Note: the PDK is modified. The flow below ran on IHP SG13G2 with a modified .lib file, in which the cells' delays, pin capacitances and power were randomly rescaled. The results are therefore not those of the original IHP SG13G2. The other PDK files (.lef, .gds, wire RC) are unchanged.

===== config.mk =====
export PLATFORM = ihp-sg13g2
export DESIGN_NAME = mult_seq_64_flat
export DESIGN_NICKNAME = d
export VERILOG_FILES = /design/src/rtl/mult_seq_64_if.sv /design/src/rtl/mult_seq_64.sv /design/src/flat_wrapper.sv
export SDC_FILE = /design/constraint.sdc
export NUM_CORES = 1
export LEC_CHECK = 0
export BUFFER_PORTS_ARGS = -buffer_cell sg13g2_buf_2
export CORE_ASPECT_RATIO = 0.8
export CORE_MARGIN = 20
export CORE_UTILIZATION = 30
export CTS_CLUSTER_DIAMETER = 150
export CTS_CLUSTER_SIZE = 7
export DETAILED_ROUTE_END_ITERATION = 6
export LIB_FILES = /design/modified/sg13g2_stdcell_typ_1p20V_25C.lib
export SLEW_MARGIN = 20
export SYNTH_ARGS = -nofsm -noshare
export SYNTH_HDL_FRONTEND = slang
export SYNTH_SLANG_ARGS = --single-unit

===== constraint.sdc =====
create_clock -name clock -period 4.53 [get_ports clock]
set_clock_uncertainty 0.1 [all_clocks]
set_input_delay 0.6795 -clock clock [delete_from_list [all_inputs] [get_ports clock]]
set_output_delay 0.6795 -clock clock [all_outputs]
set_load 0.03 [all_outputs]

===== src/rtl/mult_seq_64_if.sv =====
// rtl/mult_seq_64_if.sv - start/operand/result bundle for the sequential 32x32 multiplier
//
// Signals:
//   ctrl_MULT        start request, sampled on the rising clock edge
//   ctrl_signed      1 = two's-complement operands, sampled with ctrl_MULT
//   ctrl_cancel      synchronous abort of an operation in flight
//   data_operandA    32-bit multiplicand
//   data_operandB    32-bit multiplier
//   data_writeReg    64-bit product feeding the downstream product register
//   ctrl_writeEnable one-cycle write strobe for the downstream register
//   busy             high while an operation is in flight
// master drives the request side; slave is the multiplier.
interface mult_seq_64_if;
  logic        ctrl_MULT;
  logic        ctrl_signed;
  logic        ctrl_cancel;
  logic [31:0] data_operandA;
  logic [31:0] data_operandB;
  logic [63:0] data_writeReg;
  logic        ctrl_writeEnable;
  logic        busy;

  modport master (
    output ctrl_MULT, ctrl_signed, ctrl_cancel, data_operandA, data_operandB,
    input  data_writeReg, ctrl_writeEnable, busy
  );

  modport slave (
    input  ctrl_MULT, ctrl_signed, ctrl_cancel, data_operandA, data_operandB,
    output data_writeReg, ctrl_writeEnable, busy
  );
endinterface


===== src/rtl/mult_seq_64.sv =====
// rtl/mult_seq_64.sv - 33-cycle sequential 32x32 -> 64 multiplier, signed or unsigned
//
// Ports:
//   clock       single clock, rising edge
//   ctrl_reset  asynchronous active-low reset
//   bus         mult_seq_64_if.slave (start, operands, cancel, product, strobe, busy)
//
// Sign-magnitude shift-add: operand magnitudes are latched at start, 32 unsigned
// shift-add steps build the magnitude product, and the sign is applied on the
// last step when the result register is loaded.
module mult_seq_64 (
  input  logic          clock,
  input  logic          ctrl_reset,
  mult_seq_64_if.slave  bus
);

  typedef enum logic [1:0] {IDLE, RUN, DONE} state_t;

  state_t      state, state_next;
  logic        start;
  logic        write_enable;
  logic        busy_int;

  logic [5:0]  count;
  logic [31:0] mcand;
  logic [63:0] acc;      // {partial sum, remaining multiplier bits}
  logic        neg;
  logic [63:0] product;

  logic [31:0] a_mag, b_mag;
  logic [32:0] step_sum;
  logic [63:0] acc_next;
  logic        last_step;

  // -0x80000000 wraps to 0x80000000, which is the correct unsigned magnitude.
  assign a_mag = (bus.ctrl_signed && bus.data_operandA[31]) ? -bus.data_operandA : bus.data_operandA;
  assign b_mag = (bus.ctrl_signed && bus.data_operandB[31]) ? -bus.data_operandB : bus.data_operandB;

  assign step_sum  = {1'b0, acc[63:32]} + (acc[0] ? {1'b0, mcand} : 33'd0);
  assign acc_next  = {step_sum, acc[31:1]};
  assign last_step = (count == 6'd31);

  always_ff @(posedge clock or negedge ctrl_reset) begin
    if (!ctrl_reset) begin
      state <= IDLE;
    end else begin
      state <= state_next;
    end
  end

  always_comb begin
    state_next   = state;
    start        = 1'b0;
    write_enable = 1'b0;
    busy_int     = 1'b0;
    case (state)
      IDLE: begin
        if (bus.ctrl_MULT && !bus.ctrl_cancel) begin
          state_next = RUN;
          start      = 1'b1;
        end
      end
      RUN: begin
        busy_int = 1'b1;
        if (bus.ctrl_cancel) begin
          state_next = IDLE;
        end else if (last_step) begin
          state_next = DONE;
        end
      end
      DONE: begin
        // The strobe is already out this cycle; cancel only suppresses a new start.
        busy_int     = 1'b1;
        write_enable = 1'b1;
        if (bus.ctrl_MULT && !bus.ctrl_cancel) begin
          state_next = RUN;
          start      = 1'b1;
        end else begin
          state_next = IDLE;
        end
      end
      default: state_next = IDLE;
    endcase
  end

  always_ff @(posedge clock or negedge ctrl_reset) begin
    if (!ctrl_reset) begin
      count   <= 6'd0;
      mcand   <= 32'd0;
      acc     <= 64'd0;
      neg     <= 1'b0;
      product <= 64'd0;
    end else if (start) begin
      count <= 6'd0;
      mcand <= a_mag;
      acc   <= {32'd0, b_mag};
      neg   <= bus.ctrl_signed & (bus.data_operandA[31] ^ bus.data_operandB[31]);
    end else if (state == RUN && !bus.ctrl_cancel) begin
      acc   <= acc_next;
      count <= count + 6'd1;
      // Result register only changes on the step that enters DONE.
      if (last_step) begin
        product <= neg ? -acc_next : acc_next;
      end
    end
  end

  assign bus.data_writeReg    = product;
  assign bus.ctrl_writeEnable = write_enable;
  assign bus.busy             = busy_int;

endmodule


===== src/flat_wrapper.sv =====
// flat-port wrapper written by rule: the top's interface ports become plain ports
module mult_seq_64_flat 
  (clock, ctrl_reset, bus_ctrl_MULT, bus_ctrl_signed, bus_ctrl_cancel, bus_data_operandA, bus_data_operandB, bus_data_writeReg, bus_ctrl_writeEnable, bus_busy);
  mult_seq_64_if bus_i ();
  input  logic clock;
  input  logic ctrl_reset;
  input wire logic [$bits(bus_i.ctrl_MULT)-1:0] bus_ctrl_MULT;
  input wire logic [$bits(bus_i.ctrl_signed)-1:0] bus_ctrl_signed;
  input wire logic [$bits(bus_i.ctrl_cancel)-1:0] bus_ctrl_cancel;
  input wire logic [$bits(bus_i.data_operandA)-1:0] bus_data_operandA;
  input wire logic [$bits(bus_i.data_operandB)-1:0] bus_data_operandB;
  output wire logic [$bits(bus_i.data_writeReg)-1:0] bus_data_writeReg;
  output wire logic [$bits(bus_i.ctrl_writeEnable)-1:0] bus_ctrl_writeEnable;
  output wire logic [$bits(bus_i.busy)-1:0] bus_busy;
  assign bus_i.ctrl_MULT = bus_ctrl_MULT;
  assign bus_i.ctrl_signed = bus_ctrl_signed;
  assign bus_i.ctrl_cancel = bus_ctrl_cancel;
  assign bus_i.data_operandA = bus_data_operandA;
  assign bus_i.data_operandB = bus_data_operandB;
  assign bus_data_writeReg = bus_i.data_writeReg;
  assign bus_ctrl_writeEnable = bus_i.ctrl_writeEnable;
  assign bus_busy = bus_i.busy;
  mult_seq_64 u_core (.clock(clock), .ctrl_reset(ctrl_reset), .bus(bus_i));
endmodule

===== ihp-sg13g2_excerpts/config.mk =====
# Excerpt of ihp-sg13g2/config.mk
# The design's config.mk overrides what is set with ?=.
export DONT_USE_CELLS += \
sg13g2_lgcp_1 \
sg13g2_sighold \
sg13g2_slgcp_1 \
sg13g2_dfrbp_2
export MIN_ROUTING_LAYER    ?= Metal2
export MAX_ROUTING_LAYER    ?= Metal5

===== ihp-sg13g2_excerpts/tech.lef =====
# Excerpt of ihp-sg13g2/lef/sg13g2_tech.lef
LAYER Metal1
  TYPE ROUTING ;
  DIRECTION HORIZONTAL ;
  PITCH 0.42 ;
  WIDTH 0.16 ;
END Metal1
LAYER Metal2
  TYPE ROUTING ;
  DIRECTION VERTICAL ;
  PITCH 0.48 ;
  WIDTH 0.20 ;
END Metal2
LAYER Metal3
  TYPE ROUTING ;
  DIRECTION HORIZONTAL ;
  PITCH 0.42 ;
  WIDTH 0.20 ;
END Metal3
LAYER Metal4
  TYPE ROUTING ;
  DIRECTION VERTICAL ;
  PITCH 0.48 ;
  WIDTH 0.20 ;
END Metal4
LAYER Metal5
  TYPE ROUTING ;
  DIRECTION HORIZONTAL ;
  PITCH 0.42 ;
  WIDTH 0.20 ;
END Metal5
# Excerpt of ihp-sg13g2/lef/sg13g2_stdcell.lef
SITE CoreSite
  CLASS CORE ;
  SIZE 0.48 BY 3.78 ;
END CoreSite

===== ihp-sg13g2_excerpts/setRC.tcl =====
# Excerpt of ihp-sg13g2/setRC.tcl
# Resistance in kohm and capacitance in pF, per um of wire. Final timing uses extracted values instead.
set_layer_rc -layer Metal2 -resistance 2.53519E-03 -capacitance 1.69121E-04
set_layer_rc -layer Metal3 -resistance 1.54329E-03 -capacitance 1.82832E-04
set_layer_rc -layer Metal4 -resistance 6.31424E-04 -capacitance 1.66454E-04
set_layer_rc -layer Metal5 -resistance 6.84051E-04 -capacitance 8.57431E-05
set_wire_rc -signal -resistance 2.07259E-03 -capacitance 1.73072E-04
set_wire_rc -clock -resistance 2.48603E-03 -capacitance 1.44812E-04

===== ihp-sg13g2_excerpts/modified/cells.lib =====
/* modified .lib: these are not the original PDK's values */
/* An excerpt, not the whole library; the values are the modified ones that the flow read. Cells:
   for some kinds of gate, the type with the most instances after synthesis of the first run. Some
   cells of the worst setup path after layout of the first run are included. Delay tables are given
   for some arcs of that path, cut to the rows and columns near its slews and loads. The other
   tables are samples, cut to their first index points. Everything else is left out. */
/* /design/modified/sg13g2_stdcell_typ_1p20V_25C.lib (modified) */
library (sg13g2_stdcell_typ_1p20V_25C) {
  delay_model : table_lookup;
  capacitive_load_unit (1,pf);
  leakage_power_unit : "1pW";
  time_unit : "1ns";
  voltage_unit : "1V";
  input_threshold_pct_fall : 50;
  input_threshold_pct_rise : 50;
  nom_voltage : 1.2;
  output_threshold_pct_fall : 50;
  output_threshold_pct_rise : 50;
  slew_lower_threshold_pct_fall : 20;
  slew_lower_threshold_pct_rise : 20;
  slew_upper_threshold_pct_fall : 80;
  slew_upper_threshold_pct_rise : 80;
  power_lut_template (POWER_7x7ds1) {
    variable_1 : input_transition_time;
    variable_2 : total_output_net_capacitance;
  }
  lu_table_template (TIMING_DELAY_7x7ds1) {
    variable_1 : input_net_transition;
    variable_2 : total_output_net_capacitance;
  }
  power_lut_template (passive_POWER_7x1ds1) {
    variable_1 : input_transition_time;
  }
  cell (sg13g2_a21oi_1) {
    area : 9.072;
    cell_leakage_power : 64.1071;
    pin (Y) {
      direction : "output";
      function : "!((A1*A2)+B1)";
      timing () {
        related_pin : "A2";
        timing_sense : negative_unate;
        timing_type : combinational;
        cell_fall (TIMING_DELAY_7x7ds1) {
          index_1 ("0.0186, 0.0966");
          index_2 ("0.001, 0.0234, 0.039");
          values ( \
            "0.0507226, 0.160362, 0.234613", \
            "0.0841292, 0.203676, 0.278544" \
          );
        }
      }
    }
    pin (A1) {
      direction : "input";
      capacitance : 0.00213988;
    }
    pin (A2) {
      direction : "input";
      capacitance : 0.00216514;
    }
    pin (B1) {
      direction : "input";
      capacitance : 0.00204359;
    }
  }
  cell (sg13g2_and2_1) {
    area : 9.072;
    cell_leakage_power : 74.3094;
    pin (X) {
      direction : "output";
      function : "(A*B)";
    }
    pin (A) {
      direction : "input";
      capacitance : 0.00261884;
    }
    pin (B) {
      direction : "input";
      capacitance : 0.0026122;
    }
  }
  cell (sg13g2_and4_1) {
    area : 14.5152;
    pin (X) {
      direction : "output";
      function : "(A*B*C*D)";
      timing () {
        related_pin : "C";
        timing_sense : positive_unate;
        timing_type : combinational;
        cell_rise (TIMING_DELAY_7x7ds1) {
          index_1 ("0.0186, 0.0966, 0.174");
          index_2 ("0.001, 0.0234");
          values ( \
            "0.149245, 0.240781", \
            "0.180384, 0.272238", \
            "0.204117, 0.297234" \
          );
        }
      }
    }
    pin (A) {
      direction : "input";
      capacitance : 0.00244086;
    }
    pin (B) {
      direction : "input";
      capacitance : 0.00257066;
    }
    pin (C) {
      direction : "input";
      capacitance : 0.00256593;
    }
    pin (D) {
      direction : "input";
      capacitance : 0.00257412;
    }
  }
  cell (sg13g2_buf_1) {
    area : 7.2576;
    cell_leakage_power : 52.9522;
    pin (X) {
      direction : "output";
      function : "A";
      timing () {
        related_pin : "A";
        timing_sense : positive_unate;
        timing_type : combinational;
        cell_rise (TIMING_DELAY_7x7ds1) {
          index_1 ("0.0966, 0.174, 0.3294, 0.6408");
          index_2 ("0.001, 0.0234, 0.039, 0.0648");
          values ( \
            "0.118653, 0.213396, 0.275811, 0.378507", \
            "0.148417, 0.244214, 0.30651, 0.409379", \
            "0.190058, 0.289867, 0.352046, 0.45445", \
            "0.24604, 0.356081, 0.417727, 0.520001" \
          );
        }
      }
    }
    pin (A) {
      direction : "input";
      capacitance : 0.00169754;
    }
  }
  cell (sg13g2_dfrbpq_1) {
    area : 48.9888;
    cell_leakage_power : 387.992;
    pin (Q) {
      direction : "output";
      function : "IQ";
      timing () {
        related_pin : "CLK";
        timing_sense : non_unate;
        timing_type : rising_edge;
        cell_rise (TIMING_DELAY_7x7ds1) {
          index_1 ("0.0186, 0.0966, 0.174");
          index_2 ("0.001, 0.0234, 0.039");
          values ( \
            "0.228216, 0.323472, 0.386713", \
            "0.283069, 0.379165, 0.442576", \
            "0.320546, 0.416465, 0.47986" \
          );
        }
      }
    }
    pin (CLK) {
      direction : "input";
      capacitance : 0.00246502;
      internal_power () {
        rise_power (passive_POWER_7x1ds1) {
          index_1 ("0.0186, 0.0966");
          values ( \
            "0.0107154, 0.0103407" \
          );
        }
      }
    }
    pin (D) {
      direction : "input";
      capacitance : 0.00126346;
    }
    pin (RESET_B) {
      direction : "input";
      capacitance : 0.00452713;
    }
    ff (IQ,IQN) {
      clear : "RESET_B'";
      clocked_on : "CLK";
      next_state : "D";
    }
  }
  cell (sg13g2_inv_1) {
    area : 5.4432;
    cell_leakage_power : 32.7617;
    pin (Y) {
      direction : "output";
      function : "!(A)";
      timing () {
        related_pin : "A";
        timing_sense : negative_unate;
        timing_type : combinational;
        cell_rise (TIMING_DELAY_7x7ds1) {
          index_1 ("0.0186, 0.0966, 0.174");
          index_2 ("0.001, 0.0234");
          values ( \
            "0.0205647, 0.0848969", \
            "0.0398334, 0.127379", \
            "0.0494593, 0.16103" \
          );
        }
      }
    }
    pin (A) {
      direction : "input";
      capacitance : 0.00295347;
    }
  }
  cell (sg13g2_mux2_1) {
    area : 18.144;
    cell_leakage_power : 103.462;
    pin (X) {
      direction : "output";
      function : "(!S*A0)+(S*A1)";
      timing () {
        related_pin : "A0";
        timing_sense : positive_unate;
        timing_type : combinational;
        cell_rise (TIMING_DELAY_7x7ds1) {
          index_1 ("0.0186, 0.0966, 0.174");
          index_2 ("0.001, 0.0234");
          values ( \
            "0.120532, 0.228273", \
            "0.174713, 0.282962", \
            "0.211583, 0.321194" \
          );
        }
      }
    }
    pin (A0) {
      direction : "input";
      capacitance : 0.00233566;
    }
    pin (A1) {
      direction : "input";
      capacitance : 0.00242307;
    }
    pin (S) {
      direction : "input";
      capacitance : 0.00424226;
    }
  }
  cell (sg13g2_nand2_1) {
    area : 7.2576;
    cell_leakage_power : 62.5591;
    pin (Y) {
      direction : "output";
      function : "!(A*B)";
      internal_power () {
        related_pin : "B";
        rise_power (POWER_7x7ds1) {
          index_1 ("0.0186, 0.0966, 0.174");
          index_2 ("0.001, 0.0234");
          values ( \
            "0.00209078, 0.00224892", \
            "0.00192727, 0.00210301", \
            "0.00205197, 0.00203692" \
          );
        }
      }
    }
    pin (A) {
      direction : "input";
      capacitance : 0.00245304;
    }
    pin (B) {
      direction : "input";
      capacitance : 0.0025314;
    }
  }
  cell (sg13g2_nand4_1) {
    area : 10.8864;
    pin (Y) {
      direction : "output";
      function : "!(A*B*C*D)";
      timing () {
        related_pin : "C";
        timing_sense : negative_unate;
        timing_type : combinational;
        cell_fall (TIMING_DELAY_7x7ds1) {
          index_1 ("0.174, 0.3294, 0.6408");
          index_2 ("0.001, 0.0234");
          values ( \
            "0.110487, 0.281853", \
            "0.134313, 0.323992", \
            "0.16636, 0.395829" \
          );
        }
      }
    }
    pin (A) {
      direction : "input";
      capacitance : 0.00244038;
    }
    pin (B) {
      direction : "input";
      capacitance : 0.00255879;
    }
    pin (C) {
      direction : "input";
      capacitance : 0.00257471;
    }
    pin (D) {
      direction : "input";
      capacitance : 0.00254944;
    }
  }
  cell (sg13g2_nor2_1) {
    area : 7.2576;
    cell_leakage_power : 32.3402;
    pin (Y) {
      direction : "output";
      function : "!(A+B)";
    }
    pin (A) {
      direction : "input";
      capacitance : 0.00252376;
    }
    pin (B) {
      direction : "input";
      capacitance : 0.00242282;
    }
  }
  cell (sg13g2_nor2b_1) {
    area : 9.072;
    pin (Y) {
      direction : "output";
      function : "!(A+!B_N)";
      timing () {
        related_pin : "B_N";
        timing_sense : positive_unate;
        timing_type : combinational;
        cell_rise (TIMING_DELAY_7x7ds1) {
          index_1 ("0.174, 0.3294, 0.6408");
          index_2 ("0.001, 0.0234");
          values ( \
            "0.134608, 0.27425", \
            "0.16712, 0.307605", \
            "0.211659, 0.355451" \
          );
        }
      }
    }
    pin (A) {
      direction : "input";
      capacitance : 0.00242649;
    }
    pin (B_N) {
      direction : "input";
      capacitance : 0.00188072;
    }
  }
  cell (sg13g2_o21ai_1) {
    area : 9.072;
    cell_leakage_power : 46.8568;
    pin (Y) {
      direction : "output";
      function : "!((A1+A2)*B1)";
      timing () {
        related_pin : "A1";
        timing_sense : negative_unate;
        timing_type : combinational;
        cell_rise (TIMING_DELAY_7x7ds1) {
          index_1 ("0.174, 0.3294, 0.6408");
          index_2 ("0.0234, 0.039");
          values ( \
            "0.366057, 0.505421", \
            "0.431532, 0.576747", \
            "0.540553, 0.703987" \
          );
        }
      }
      internal_power () {
        related_pin : "B1";
        rise_power (POWER_7x7ds1) {
          index_1 ("0.0186, 0.0966, 0.174");
          index_2 ("0.001, 0.0234, 0.039");
          values ( \
            "0.00126008, 0.0016422, 0.00163653", \
            "0.00114597, 0.00146658, 0.00149558", \
            "0.00125629, 0.00135895, 0.00146041" \
          );
        }
      }
    }
    pin (A1) {
      direction : "input";
      capacitance : 0.00266352;
    }
    pin (A2) {
      direction : "input";
      capacitance : 0.00263907;
    }
    pin (B1) {
      direction : "input";
      capacitance : 0.00253561;
    }
  }
  cell (sg13g2_or2_1) {
    area : 9.072;
    cell_leakage_power : 59.7454;
    pin (X) {
      direction : "output";
      function : "(A+B)";
      timing () {
        related_pin : "A";
        timing_sense : positive_unate;
        timing_type : combinational;
        cell_rise (TIMING_DELAY_7x7ds1) {
          index_1 ("0.0186, 0.0966, 0.174");
          index_2 ("0.001, 0.0234, 0.039");
          values ( \
            "0.064258, 0.139469, 0.188982", \
            "0.106625, 0.182432, 0.232006", \
            "0.133947, 0.210745, 0.260272" \
          );
        }
      }
    }
    pin (A) {
      direction : "input";
      capacitance : 0.00180219;
    }
    pin (B) {
      direction : "input";
      capacitance : 0.0016769;
    }
  }
  cell (sg13g2_xnor2_1) {
    area : 14.5152;
    cell_leakage_power : 109.07;
    pin (Y) {
      direction : "output";
      function : "!(A^B)";
      timing () {
        related_pin : "A";
        timing_sense : non_unate;
        timing_type : combinational;
        cell_rise (TIMING_DELAY_7x7ds1) {
          index_1 ("0.3294, 0.6408, 1.263");
          index_2 ("0.001, 0.0234, 0.039");
          values ( \
            "0.114567, 0.277781, 0.368892", \
            "0.141634, 0.352023, 0.457347", \
            "0.174928, 0.458201, 0.590003" \
          );
        }
      }
    }
    pin (A) {
      direction : "input";
      capacitance : 0.00404769;
    }
    pin (B) {
      direction : "input";
      capacitance : 0.00366358;
    }
  }
}

The following results are with the modified .lib, not the original.
* Use of the excerpt's cells after synthesis of the first run
** Instances and area
- nand2_1 :: count 206, area of all instances 1495.1 µm²
- o21ai_1 :: count 190, area of all instances 1723.7 µm²
- buf_1 :: count 174, area of all instances 1262.8 µm²
- dfrbpq_1 :: count 169, area of all instances 8279.1 µm²
- nor2_1 :: count 155, area of all instances 1124.9 µm²
- a21oi_1 :: count 129, area of all instances 1170.3 µm²
- xnor2_1 :: count 93, area of all instances 1349.9 µm²
- inv_1 :: count 68, area of all instances 370.1 µm²
- mux2_1 :: count 39, area of all instances 707.6 µm²
- and2_1 :: count 39, area of all instances 353.8 µm²
- nand4_1 :: count 30, area of all instances 326.6 µm²
- or2_1 :: count 28, area of all instances 254.0 µm²
- nor2b_1 :: count 25, area of all instances 226.8 µm²
- and4_1 :: count 6, area of all instances 87.1 µm²
- types not in the excerpt (19) :: count 381, area of all instances 4624.0 µm²
- all cells :: count 1732, area of all instances 23355.9 µm²

* Slew, load and delay along the final worst setup path of the first run
With extracted wires. A load is pins plus wire; the timer also models wire resistance, so a delay can differ from the table's value at that load.
** Start of the path
- Kind :: reg-to-reg
- Launch clock arrival :: 0.4075 ns
** Arc by arc
- dfrbpq_1 :: pins CLK -> Q, transitions rise -> rise, wire delay to the input 0.0000 ns, input slew 0.0297 ns, fanout 6, output load 0.0298 pF, arc delay 0.3570 ns
- buf_1 :: pins A -> X, transitions rise -> rise, wire delay to the input 0.0009 ns, input slew 0.1848 ns, fanout 6, output load 0.0322 pF, arc delay 0.2822 ns
- buf_1 :: pins A -> X, transitions rise -> rise, wire delay to the input 0.0009 ns, input slew 0.1969 ns, fanout 6, output load 0.0225 pF, arc delay 0.2468 ns
- buf_1 :: pins A -> X, transitions rise -> rise, wire delay to the input 0.0004 ns, input slew 0.1433 ns, fanout 7, output load 0.0257 pF, arc delay 0.2412 ns
- nand3_1 :: pins A -> Y, transitions rise -> fall, wire delay to the input 0.0002 ns, input slew 0.1594 ns, fanout 2, output load 0.0088 pF, arc delay 0.1251 ns
- nand3_1 :: pins A -> Y, transitions fall -> rise, wire delay to the input 0.0001 ns, input slew 0.1009 ns, fanout 6, output load 0.0280 pF, arc delay 0.1325 ns
- and4_1 :: pins C -> X, transitions rise -> rise, wire delay to the input 0.0003 ns, input slew 0.1188 ns, fanout 2, output load 0.0061 pF, arc delay 0.2080 ns
- a21oi_1 :: pins A2 -> Y, transitions rise -> fall, wire delay to the input 0.0000 ns, input slew 0.0545 ns, fanout 3, output load 0.0280 pF, arc delay 0.2018 ns
- o21ai_1 :: pins A1 -> Y, transitions fall -> rise, wire delay to the input 0.0008 ns, input slew 0.2052 ns, fanout 4, output load 0.0235 pF, arc delay 0.3795 ns
- xnor2_1 :: pins A -> Y, transitions rise -> rise, wire delay to the input 0.0005 ns, input slew 0.3405 ns, fanout 3, output load 0.0176 pF, arc delay 0.2375 ns
- nor2b_1 :: pins B_N -> Y, transitions rise -> rise, wire delay to the input 0.0001 ns, input slew 0.1900 ns, fanout 3, output load 0.0123 pF, arc delay 0.2083 ns
- nand3b_1 :: pins C -> Y, transitions rise -> fall, wire delay to the input 0.0001 ns, input slew 0.1395 ns, fanout 1, output load 0.0078 pF, arc delay 0.1249 ns
- nor4_2 :: pins A -> Y, transitions fall -> rise, wire delay to the input 0.0001 ns, input slew 0.0923 ns, fanout 5, output load 0.0238 pF, arc delay 0.2884 ns
- nand4_1 :: pins C -> Y, transitions rise -> fall, wire delay to the input 0.0006 ns, input slew 0.2754 ns, fanout 2, output load 0.0058 pF, arc delay 0.1657 ns
- o21ai_1 :: pins A2 -> Y, transitions fall -> rise, wire delay to the input 0.0000 ns, input slew 0.1123 ns, fanout 1, output load 0.0056 pF, arc delay 0.1634 ns
- xnor2_1 :: pins B -> Y, transitions rise -> fall, wire delay to the input 0.0000 ns, input slew 0.1304 ns, fanout 1, output load 0.0033 pF, arc delay 0.0809 ns
- o21ai_1 :: pins A2 -> Y, transitions fall -> rise, wire delay to the input 0.0000 ns, input slew 0.0548 ns, fanout 1, output load 0.0035 pF, arc delay 0.1163 ns
** End of the path
- Arrival :: 3.9723 ns
- Data required time :: 4.6332 ns
- Setup slack :: 0.6610 ns

The following results are with the modified .lib, not the original.
==> results of run 1 <==
-- per-layer routing --
layer	wire [µm]	track usage	share of wire	up-vias
Metal1	-	-	-	6032
Metal2	26500	0.149	0.51	5330
Metal3	24400	0.113	0.47	262
Metal4	1060	0.000533	0.020	2
Metal5	7	0	0.00013	-
-- synthesized netlist by cell type, types with 24 or more instances --
library cell    n  area (µm²)
mux2_1         39         708
buf_2          35         318
xnor2_1        93        1350
xor2_1         91        1320
a21oi_1       129        1170
buf_1         174        1260
nand4_1        30         327
or2_1          28         254
nand2_1       206        1500
and2_1         39         354
inv_1          68         370
nand2b_1       24         218
o21ai_1       190        1720
nor2_1        155        1120
nand3_1        45         408
nor2b_1        25         227
dfrbpq_1      169        8280
nor3_1         33         299
-- worst reg2reg max path, stage by stage, from the launching register on --
cell      delay, ns
dfrbpq_1       0.36
buf_1          0.28
buf_1          0.25
buf_1          0.24
nand3_1        0.13
nand3_1        0.13
and4_1         0.21
a21oi_1        0.20
o21ai_1        0.38
xnor2_1        0.24
nor2b_1        0.21
nand3b_1       0.13
nor4_2         0.29
nand4_1        0.17
o21ai_1        0.16
xnor2_1        0.08
o21ai_1        0.12
-- how the worst min path moves through the flow --
stage                                      start                      endpoint  slack, ns  cells after the start
global placement    u_core.bus.data_writeReg[34]  u_core.bus.data_writeReg[34]       0.27                      2
floorplan                         u_core.acc[63]                u_core.acc[63]       0.27                      2
finish              u_core.bus.data_writeReg[36]  u_core.bus.data_writeReg[36]       0.28                      2
CTS                 u_core.bus.data_writeReg[38]  u_core.bus.data_writeReg[38]       0.29                      2
global route        u_core.bus.data_writeReg[62]  u_core.bus.data_writeReg[62]       0.31                      2
detailed placement  u_core.bus.data_writeReg[38]  u_core.bus.data_writeReg[38]       0.27                      2
-- per-stage QoR --
step,hold WS (ns),util,instances,power (mW)
2_1_floorplan,0.272,-,1732,4.00
3_3_place_gp,0.271,0.309,1779,4.41
3_5_place_dp,0.274,0.309,1779,4.47
4_1_cts,0.288,0.340,1837,6.18
5_1_grt,0.311,0.340,1837,6.53
6_report,0.280,0.340,1837,6.18
-- registers in the layout (all words and copies together), names as in the netlist --
name	flops
u_core.neg	1
u_core.bus.data_writeReg	64
u_core.mcand	32
u_core.state	2
u_core.count	6
u_core.acc	64
-- layout make-up --
class | count | area share
multi-input cells | 1260 | 0.489
inverters | 68 | 0.0142
clock buffers | 58 | 0.0905
repair buffers | 282 | 0.0881
flip-flops and latches | 169 | 0.318
-- kinds of logic after synthesis --
family	count (synthesis)	share of synthesized area
buf+inv	303	0.102
flops	169	0.354
compound gates	375	0.154
xor+xnor	184	0.114
simple gates	662	0.245
mux	39	0.0303
-- where the power goes --
group / switching (mW) / total, mW / internal, mW
registers: 0.238 / 2.54 / 2.30
logic: 1.19 / 1.96 / 0.768
clock network: 0.524 / 1.69 / 1.16
==> impl_results.md, run 1 <==
* Fmax at 258 MHz
* Final min period at 3.87 ns
* Latest clock arrival within the worst-skew pair at 0.42 ns
* Std-Cell Rows at 65
* Core area at 76500 µm²
* Worst vdd ir at 0.0119 V
* First-pass GRT wire length at 78000 µm
* Critical Path RT at 4.63 ns
* Leakage Power at 2240 nW
* Largest net degree at the start of global routing at 17
* Placed Instance Area at 23600 µm²
* FF-to-FF path depth at 16
* Number of global-route vias before repair at 11600
* Commonest non-fill, non-tap cell in the layout: nand2_1
* Longest Clk Path Bufs at 3
* Commonest non-fill, non-tap cells in the layout: 206 x nand2_1, 190 x o21ai_1, 169 x dfrbpq_1, 155 x nor2_1, 148 x buf_1
* Vert. Die Dim at 290 µm
* Vias at 11600
* Vias per cell at 6.33
* Initial antenna violation count at 0
* PortBufs at 134
* Mapped Nets at 1801
* Design area at 26000 µm²
* Seq/Total Area, Yosys at 0.354
* Hold Buf Count CTS at 0
* Multi-input logic area at 12700 µm²
* Total CTS buffers at 49
* Setup Crit Path Kind: reg -> reg
* Initial core utilization at 0.305
* Main synth FF type: dfrbpq_1
* Worst Path Buf+Inv at 3
* Iteration-0 DRC Markers at 696
* Seq cells post-synth at 169
* Share of layout cells above drive strength 1 at 0.111
* Critical path, cell by cell: buf_1, buf_1, buf_1, nand3_1, nand3_1, and4_1, a21oi_1, o21ai_1, xnor2_1, nor2b_1, nand3b_1, nor4_2, nand4_1, o21ai_1, xnor2_1, o21ai_1
* Final worst path period share at 0.854
* CP max stage delay at 0.38 ns
* Type of the most critical hold path: reg -> reg
* Drt pass-1 iters at 5
* WL final at 52000 µm
* Clk slew on worst S/H paths at 0.03 ns
* Io pins at 135
* P per Cell Area at 238 nW/µm²
* Status: finished with violations
* Crit path max fanout at 7
* Post-Syn Area per Cell at 13.5 µm²
* Largest delay share family, worst path: simple AND/OR/NAND/NOR gates
* TritonCTS clock tree: done
* WP data arrival at 3.97 ns
* Synth warn at 1
* GP Congestion at 0.494
* Critical path depth at 16
* Setup_tns at 0 ns
* RR Startpoint: u_core.acc[0]
* Final setup viols at 0
* Number of clock sinks at 169
* Final Hold Fails at 0
* Setup Buffers After CTS at 0
* Post-route ant nets at 0
* Clock Tree Root: buf_16
* Pins over their fanout limit at 1
* Filler cells at 4978
* Critical R2R Capture: u_core.bus.data_writeReg[63]
* Critical path startpoint category: flop
* Die W at 352 µm
* Yosys cell types at 33
* Post-synth design cell area at 23400 µm²
* CP Capture Point: u_core.bus.data_writeReg[63]
* Final Max Tran Viols at 0
* Worst path slowest cell: o21ai_1
* Overflow left after global routing at 0
* Syn-to-layout area delta at 11.3%
* Reg-to-reg setup timing slack at 0.66 ns
* Element type at the critical path end: flop
* Htree depth at 5
* Final net count at 1899
* Violated checks: fanout limit
* Post-route setup slack at 0.661 ns
* Worst Setup SP: u_core.acc[0]
* DIE AREA at 102000 µm²
* Max_slew headroom at 0.788
* Max-cap violations at 0
* Register area at 8280 µm²
* Worst-Margin Slew at 0.532 ns
* DR WL/cell at 28.3 µm
* Final HPWL from detailed placement at 41700 µm
* Post_cts resized at 0
* Unrepaired setup endpoints after global routing: false
* Ant. Diodes at 0
* Post-Place Setup Slack at 0.665 ns
* Tap Count at 0
* Post-synthesis cell count at 1732
* # DRC at 0
* All-Layer GR Usage at 0.0647
Note: power is estimated with default switching activity, not from simulation.
==> run 2, diff against run 1 <==
Settings changed: CORE_MARGIN 20 to default, CORE_UTILIZATION 30 to 61, PLACE_DENSITY from default to 0.83, TNS_END_PERCENT from default to 5.
The following results are with the modified .lib, not the original.
==> run 2 against run 1 <==
Effect of this change:
- the run still ends with fanout limit unresolved
- register-to-register slack got worse by 0.17 ns
- total power fell by 7.7%
- worst hold slack barely moved
- combinational power is essentially flat
- sequential cell count stayed put
- first-iteration DRC count rose by 25%
- critical path type unchanged
==> impl_results.md, run 2 (synthesis gave the netlist of run 1 again) <==
* Share of layout cells above drive strength 1 at 0.110
* Post_cts resized at 0
* Latest clock arrival within the worst-skew pair at 0.51 ns
* Total CTS buffers at 49
* Final worst path period share at 0.892
* Setup Crit Path Kind: reg -> reg
* Largest net degree at the start of global routing at 17
* Number of global-route vias before repair at 11700
* Critical path startpoint category: flop
* Tap Count at 0
* Critical Path RT at 4.73 ns
* Unrepaired setup endpoints after global routing: false
* All-Layer GR Usage at 0.116
* Clk slew on worst S/H paths at 0.04 ns
* Leakage Power at 582 nW
* Vias at 12100
* Commonest non-fill, non-tap cells in the layout: 206 x nand2_1, 190 x o21ai_1, 169 x dfrbpq_1, 155 x nor2_1, 150 x buf_1
* Drt pass-1 iters at 6
* PortBufs at 134
* Final min period at 4.04 ns
* Worst Path Buf+Inv at 4
* WL Metal2 at 23800 µm
* Element type at the critical path end: flop
* Worst path slowest cell: dfrbpq_1
* Clock Tree Root: buf_8
* P per Cell Area at 226 nW/µm²
* # DRC at 0
* Inst Count DP at 1781
* Iteration-0 DRC Markers at 868
* Die W at 254 µm
* Pins over their fanout limit at 1
* Overflow left after global routing at 0
* DIE AREA at 53300 µm²
* TritonCTS clock tree: done
* Fmax at 248 MHz
* CP max stage delay at 0.34 ns
* Filler cells at 1812
* Vert. Die Dim at 210 µm
* Final Max Tran Viols at 0
* Setup_tns at 0 ns
* Commonest non-fill, non-tap cell in the layout: nand2_1
* Initial antenna violation count at 0
* Std-Cell Rows at 45
* Worst-Margin Slew at 0.414 ns
* First-pass GRT wire length at 75400 µm
* Type of the most critical hold path: reg -> reg
* Hold Buf Count CTS at 0
* Tot Pwr at 5.71 mW
* Most frequent cell on the critical path: buf_1
* Max_slew headroom at 0.835
* Longest Clk Path Bufs at 3
* Finished Layout Cells at 1839
* WL Metal3 at 21300 µm
* Post-route ant nets at 0
* Max-cap violations at 0
* Htree depth at 5
* Crit path max fanout at 8
* Core area at 37100 µm²
* WHS at 0.281 ns
* Setup Buffers After CTS at 0
* WP data arrival at 4.24 ns
* Number of clock sinks at 169
* Io pins at 135
* Final Hold Fails at 0
* Initial core utilization at 0.629
* Violated checks: fanout limit
* Final HPWL from detailed placement at 38100 µm
* Largest delay share family, worst path: simple AND/OR/NAND/NOR gates
* DR WL/cell at 26.1 µm
* WL Metal4 at 2770 µm
* GP Congestion at 0.526
* Status: finished with violations
* Ant. Diodes at 0
* Worst vdd ir at 0.00685 V
* Critical path, cell by cell: buf_1, buf_1, buf_1, buf_1, nand3_1, nand3_1, and4_1, a21oi_1, o21ai_1, xnor2_1, nor2b_1, nand3b_1, nor4_2, nand4_1, o21ai_1, xnor2_1, o21ai_1
* Final setup viols at 0
* Final net count at 1901
* WL final at 48000 µm
* Syn-to-layout area delta at 8.29%
* Vias per cell at 6.58
==> run 2: stage by stage <==
stage	cell area (µm²)	worst slack, ns	utilization
4_1_cts	25300	0.562	0.681
6_report	25300	0.491	0.681
5_1_grt	25300	0.109	0.681
2_1_floorplan	23400	1.22	-
3_5_place_dp	23700	0.598	0.637
3_3_place_gp	23700	0.893	0.637
==> run 2: final timing paths <==
kind | slack (ns) | end | start | cells after the start
max | 0.49 | u_core.bus.data_writeReg[63] | u_core.acc[0] | 17
min | 0.28 | u_core.bus.data_writeReg[10] | u_core.bus.data_writeReg[10] | 2
max reg2reg | 0.49 | u_core.bus.data_writeReg[63] | u_core.acc[0] | 17
min reg2reg | 0.28 | u_core.bus.data_writeReg[10] | u_core.bus.data_writeReg[10] | 2
max in group asynchronous | 2.58 | u_core.bus.data_writeReg[58] | ctrl_reset | 5
min in group asynchronous | 0.45 | u_core.bus.data_writeReg[24] | ctrl_reset | 1
==> run 2: where the power goes <==
part	total, mW	switching [mW]	internal [mW]
sequential	2.54	0.238	2.30
clock	1.24	0.445	0.794
combinational	1.93	1.16	0.768
==> run 2: cell type report <==
cell class / count / area, µm² / share of cell area
Clock buffer: 58 / 1630 / 0.0646
Inverter: 68 / 370 / 0.0146
Multi-Input combinational cell: 1260 / 12700 / 0.502
Sequential cell: 169 / 8280 / 0.327
Timing Repair Buffer: 284 / 2300 / 0.0911
==> run 2: routing by layer <==
layer | track usage | up-vias | share of wire
Metal1 | - | 6049 | -
Metal2 | 0.285 | 5511 | 0.50
Metal3 | 0.186 | 529 | 0.44
Metal4 | 0.00333 | 20 | 0.058
Metal5 | 0 | - | 0.0034
==> run 2: worst register-to-register path: stages, from the launching register on <==
cell,delay (ns)
dfrbpq_1,0.34
buf_1,0.30
buf_1,0.30
buf_1,0.24
buf_1,0.25
nand3_1,0.14
nand3_1,0.13
and4_1,0.20
a21oi_1,0.19
o21ai_1,0.34
xnor2_1,0.19
nor2b_1,0.19
nand3b_1,0.13
nor4_2,0.26
nand4_1,0.17
o21ai_1,0.18
xnor2_1,0.09
o21ai_1,0.11
==> run 3, diff against run 2 <==
Settings changed: CORE_MARGIN from default to 30, RECOVER_POWER from default to 25.
The following results are with the modified .lib, not the original.
==> run 3 against run 2 <==
Effect of this change:
- the run still ends with fanout limit unresolved
- total power down 0.37%
- clock-buffer cell count unchanged
- maximum frequency is 9.5% higher
- critical endpoint unchanged
- largest power group unchanged
==> impl_results.md, run 3 (synthesis gave the netlist of run 1 again) <==
* Initial antenna violation count at 0
* Violated checks: fanout limit
* TritonCTS clock tree: done
* Commonest non-fill, non-tap cells in the layout: 206 x nand2_1, 190 x o21ai_1, 169 x dfrbpq_1, 155 x nor2_1, 150 x buf_1
* Crit path max fanout at 8
* WL Metal2 at 24200 µm
* Io pins at 135
* Share of layout cells above drive strength 1 at 0.109
* Drt pass-1 iters at 5
* Clock Tree Root: buf_8
* Longest Clk Path Bufs at 3
* Status: finished with violations
* Commonest non-fill, non-tap cell in the layout: nand2_1
* WP data arrival at 3.91 ns
* Tap Count at 0
* Die W at 279 µm
* Htree depth at 5
* Hold Buf Count CTS at 0
* Post_cts resized at 0
* WL final at 49000 µm
* Final worst path period share at 0.815
* WL Metal3 at 22000 µm
* Latest clock arrival within the worst-skew pair at 0.52 ns
* All-Layer GR Usage at 0.0957
* FF-to-FF path depth at 16
* Final HPWL from detailed placement at 38400 µm
* Post-route ant nets at 0
* Inst Count DP at 1779
* Leakage Power at 623 nW
* DR WL/cell at 26.7 µm
* Max_slew headroom at 0.843
* Critical path startpoint category: flop
* DIE AREA at 65500 µm²
* Finished Layout Cells at 1837
* Final net count at 1899
* Clk slew on worst S/H paths at 0.04 ns
* Initial core utilization at 0.615
* Worst vdd ir at 0.00486 V
* Hold_sp: u_core.bus.data_writeReg[52]
* Hold path depth at 2
* Unrepaired setup endpoints after global routing: false
* Final core occ at 0.666
* Vias per cell at 6.51
* Placed Instance Area at 23600 µm²
* Element type at the critical path end: flop
* Reg-to-reg setup timing slack at 0.84 ns
* Core area at 38000 µm²
* First-pass GRT wire length at 75300 µm
* Fmax at 271 MHz
* Max-cap violations at 0
* Worst-Margin Slew at 0.393 ns
* Number of global-route vias before repair at 11600
* # DRC at 0
* Setup Crit Path Kind: reg -> reg
* Final setup viols at 0
* Critical R2R Capture: u_core.bus.data_writeReg[63]
* Ant. Diodes at 0
* Critical Path RT at 4.76 ns
* Final min period at 3.69 ns
* Type of the most critical hold path: reg -> reg
* Hold endpoint: u_core.bus.data_writeReg[52]
* Design area at 25300 µm²
* Final Max Tran Viols at 0
* Final Hold Fails at 0
* RR Startpoint: u_core.acc[0]
* Total CTS buffers at 49
* Std-Cell Rows at 46
* Setup Buffers After CTS at 0
* P per Cell Area at 225 nW/µm²
* Iteration-0 DRC Markers at 669
* PortBufs at 134
* Largest net degree at the start of global routing at 17
* Number of clock sinks at 169
* Setup_tns at 0 ns
* Vias at 12000
* WL Metal4 at 2610 µm
* Vert. Die Dim at 235 µm
* GP Congestion at 0.508
* Syn-to-layout area delta at 8.21%
* Tot Pwr at 5.68 mW
* Overflow left after global routing at 0
* Pins over their fanout limit at 1
-- run 3: worst max-delay path by stage --
stage | end | slack, ns | startpoint
final | u_core.bus.data_writeReg[63] | 0.84 | u_core.acc[0]
after global routing | u_core.bus.data_writeReg[63] | 0.60 | u_core.acc[32]
after CTS | u_core.bus.data_writeReg[63] | 0.90 | u_core.acc[0]
after detailed placement | u_core.mcand[30] | 0.74 | bus_data_operandA[1]
after global placement | u_core.mcand[30] | 0.82 | bus_data_operandA[1]
after floorplan | u_core.acc[31] | 1.22 | bus_data_operandB[1]
-- run 3: routing by layer --
metal | global-route usage | share of wire
Metal5 | 0 | 0.0030
Metal2 | 0.229 | 0.49
Metal4 | 0.00152 | 0.053
Metal3 | 0.160 | 0.45
-- run 3: stage by stage --
step | hold slack, ns | worst slack (ns)
finish | 0.286 | 0.840
CTS | 0.288 | 0.904
detailed placement | 0.273 | 0.736
global route | 0.269 | 0.598
floorplan | 0.272 | 1.22
global placement | 0.268 | 0.821
-- run 3: final cells by class --
| cell class | count | area [µm²] |
|---|---|---|
| Clock buffer | 58 | 1630 |
| Multi-Input combinational cell | 1260 | 12700 |
| Fill cell | 1857 | 12700 |
| Sequential cell | 169 | 8280 |
| Inverter | 68 | 370 |
| Timing Repair Buffer | 282 | 2290 |
-- run 3: report_power, final --
group | internal (mW) | switching, mW | total (mW)
logic | 0.768 | 1.15 | 1.92
clock network | 0.794 | 0.437 | 1.23
registers | 2.30 | 0.239 | 2.54
total | 3.86 | 1.82 | 5.68
-- run 3: critical path, stage by stage, from the launching register on --
cell	delay, ns
dfrbpq_1	0.34
buf_1	0.27
buf_1	0.28
nand2_1	0.10
or4_1	0.19
nand3_1	0.09
and4_1	0.23
a21oi_1	0.18
o21ai_1	0.35
a21o_1	0.17
nand4_1	0.23
nand3b_1	0.15
nor4_2	0.28
nand4_1	0.19
o21ai_1	0.17
xnor2_1	0.08
o21ai_1	0.10
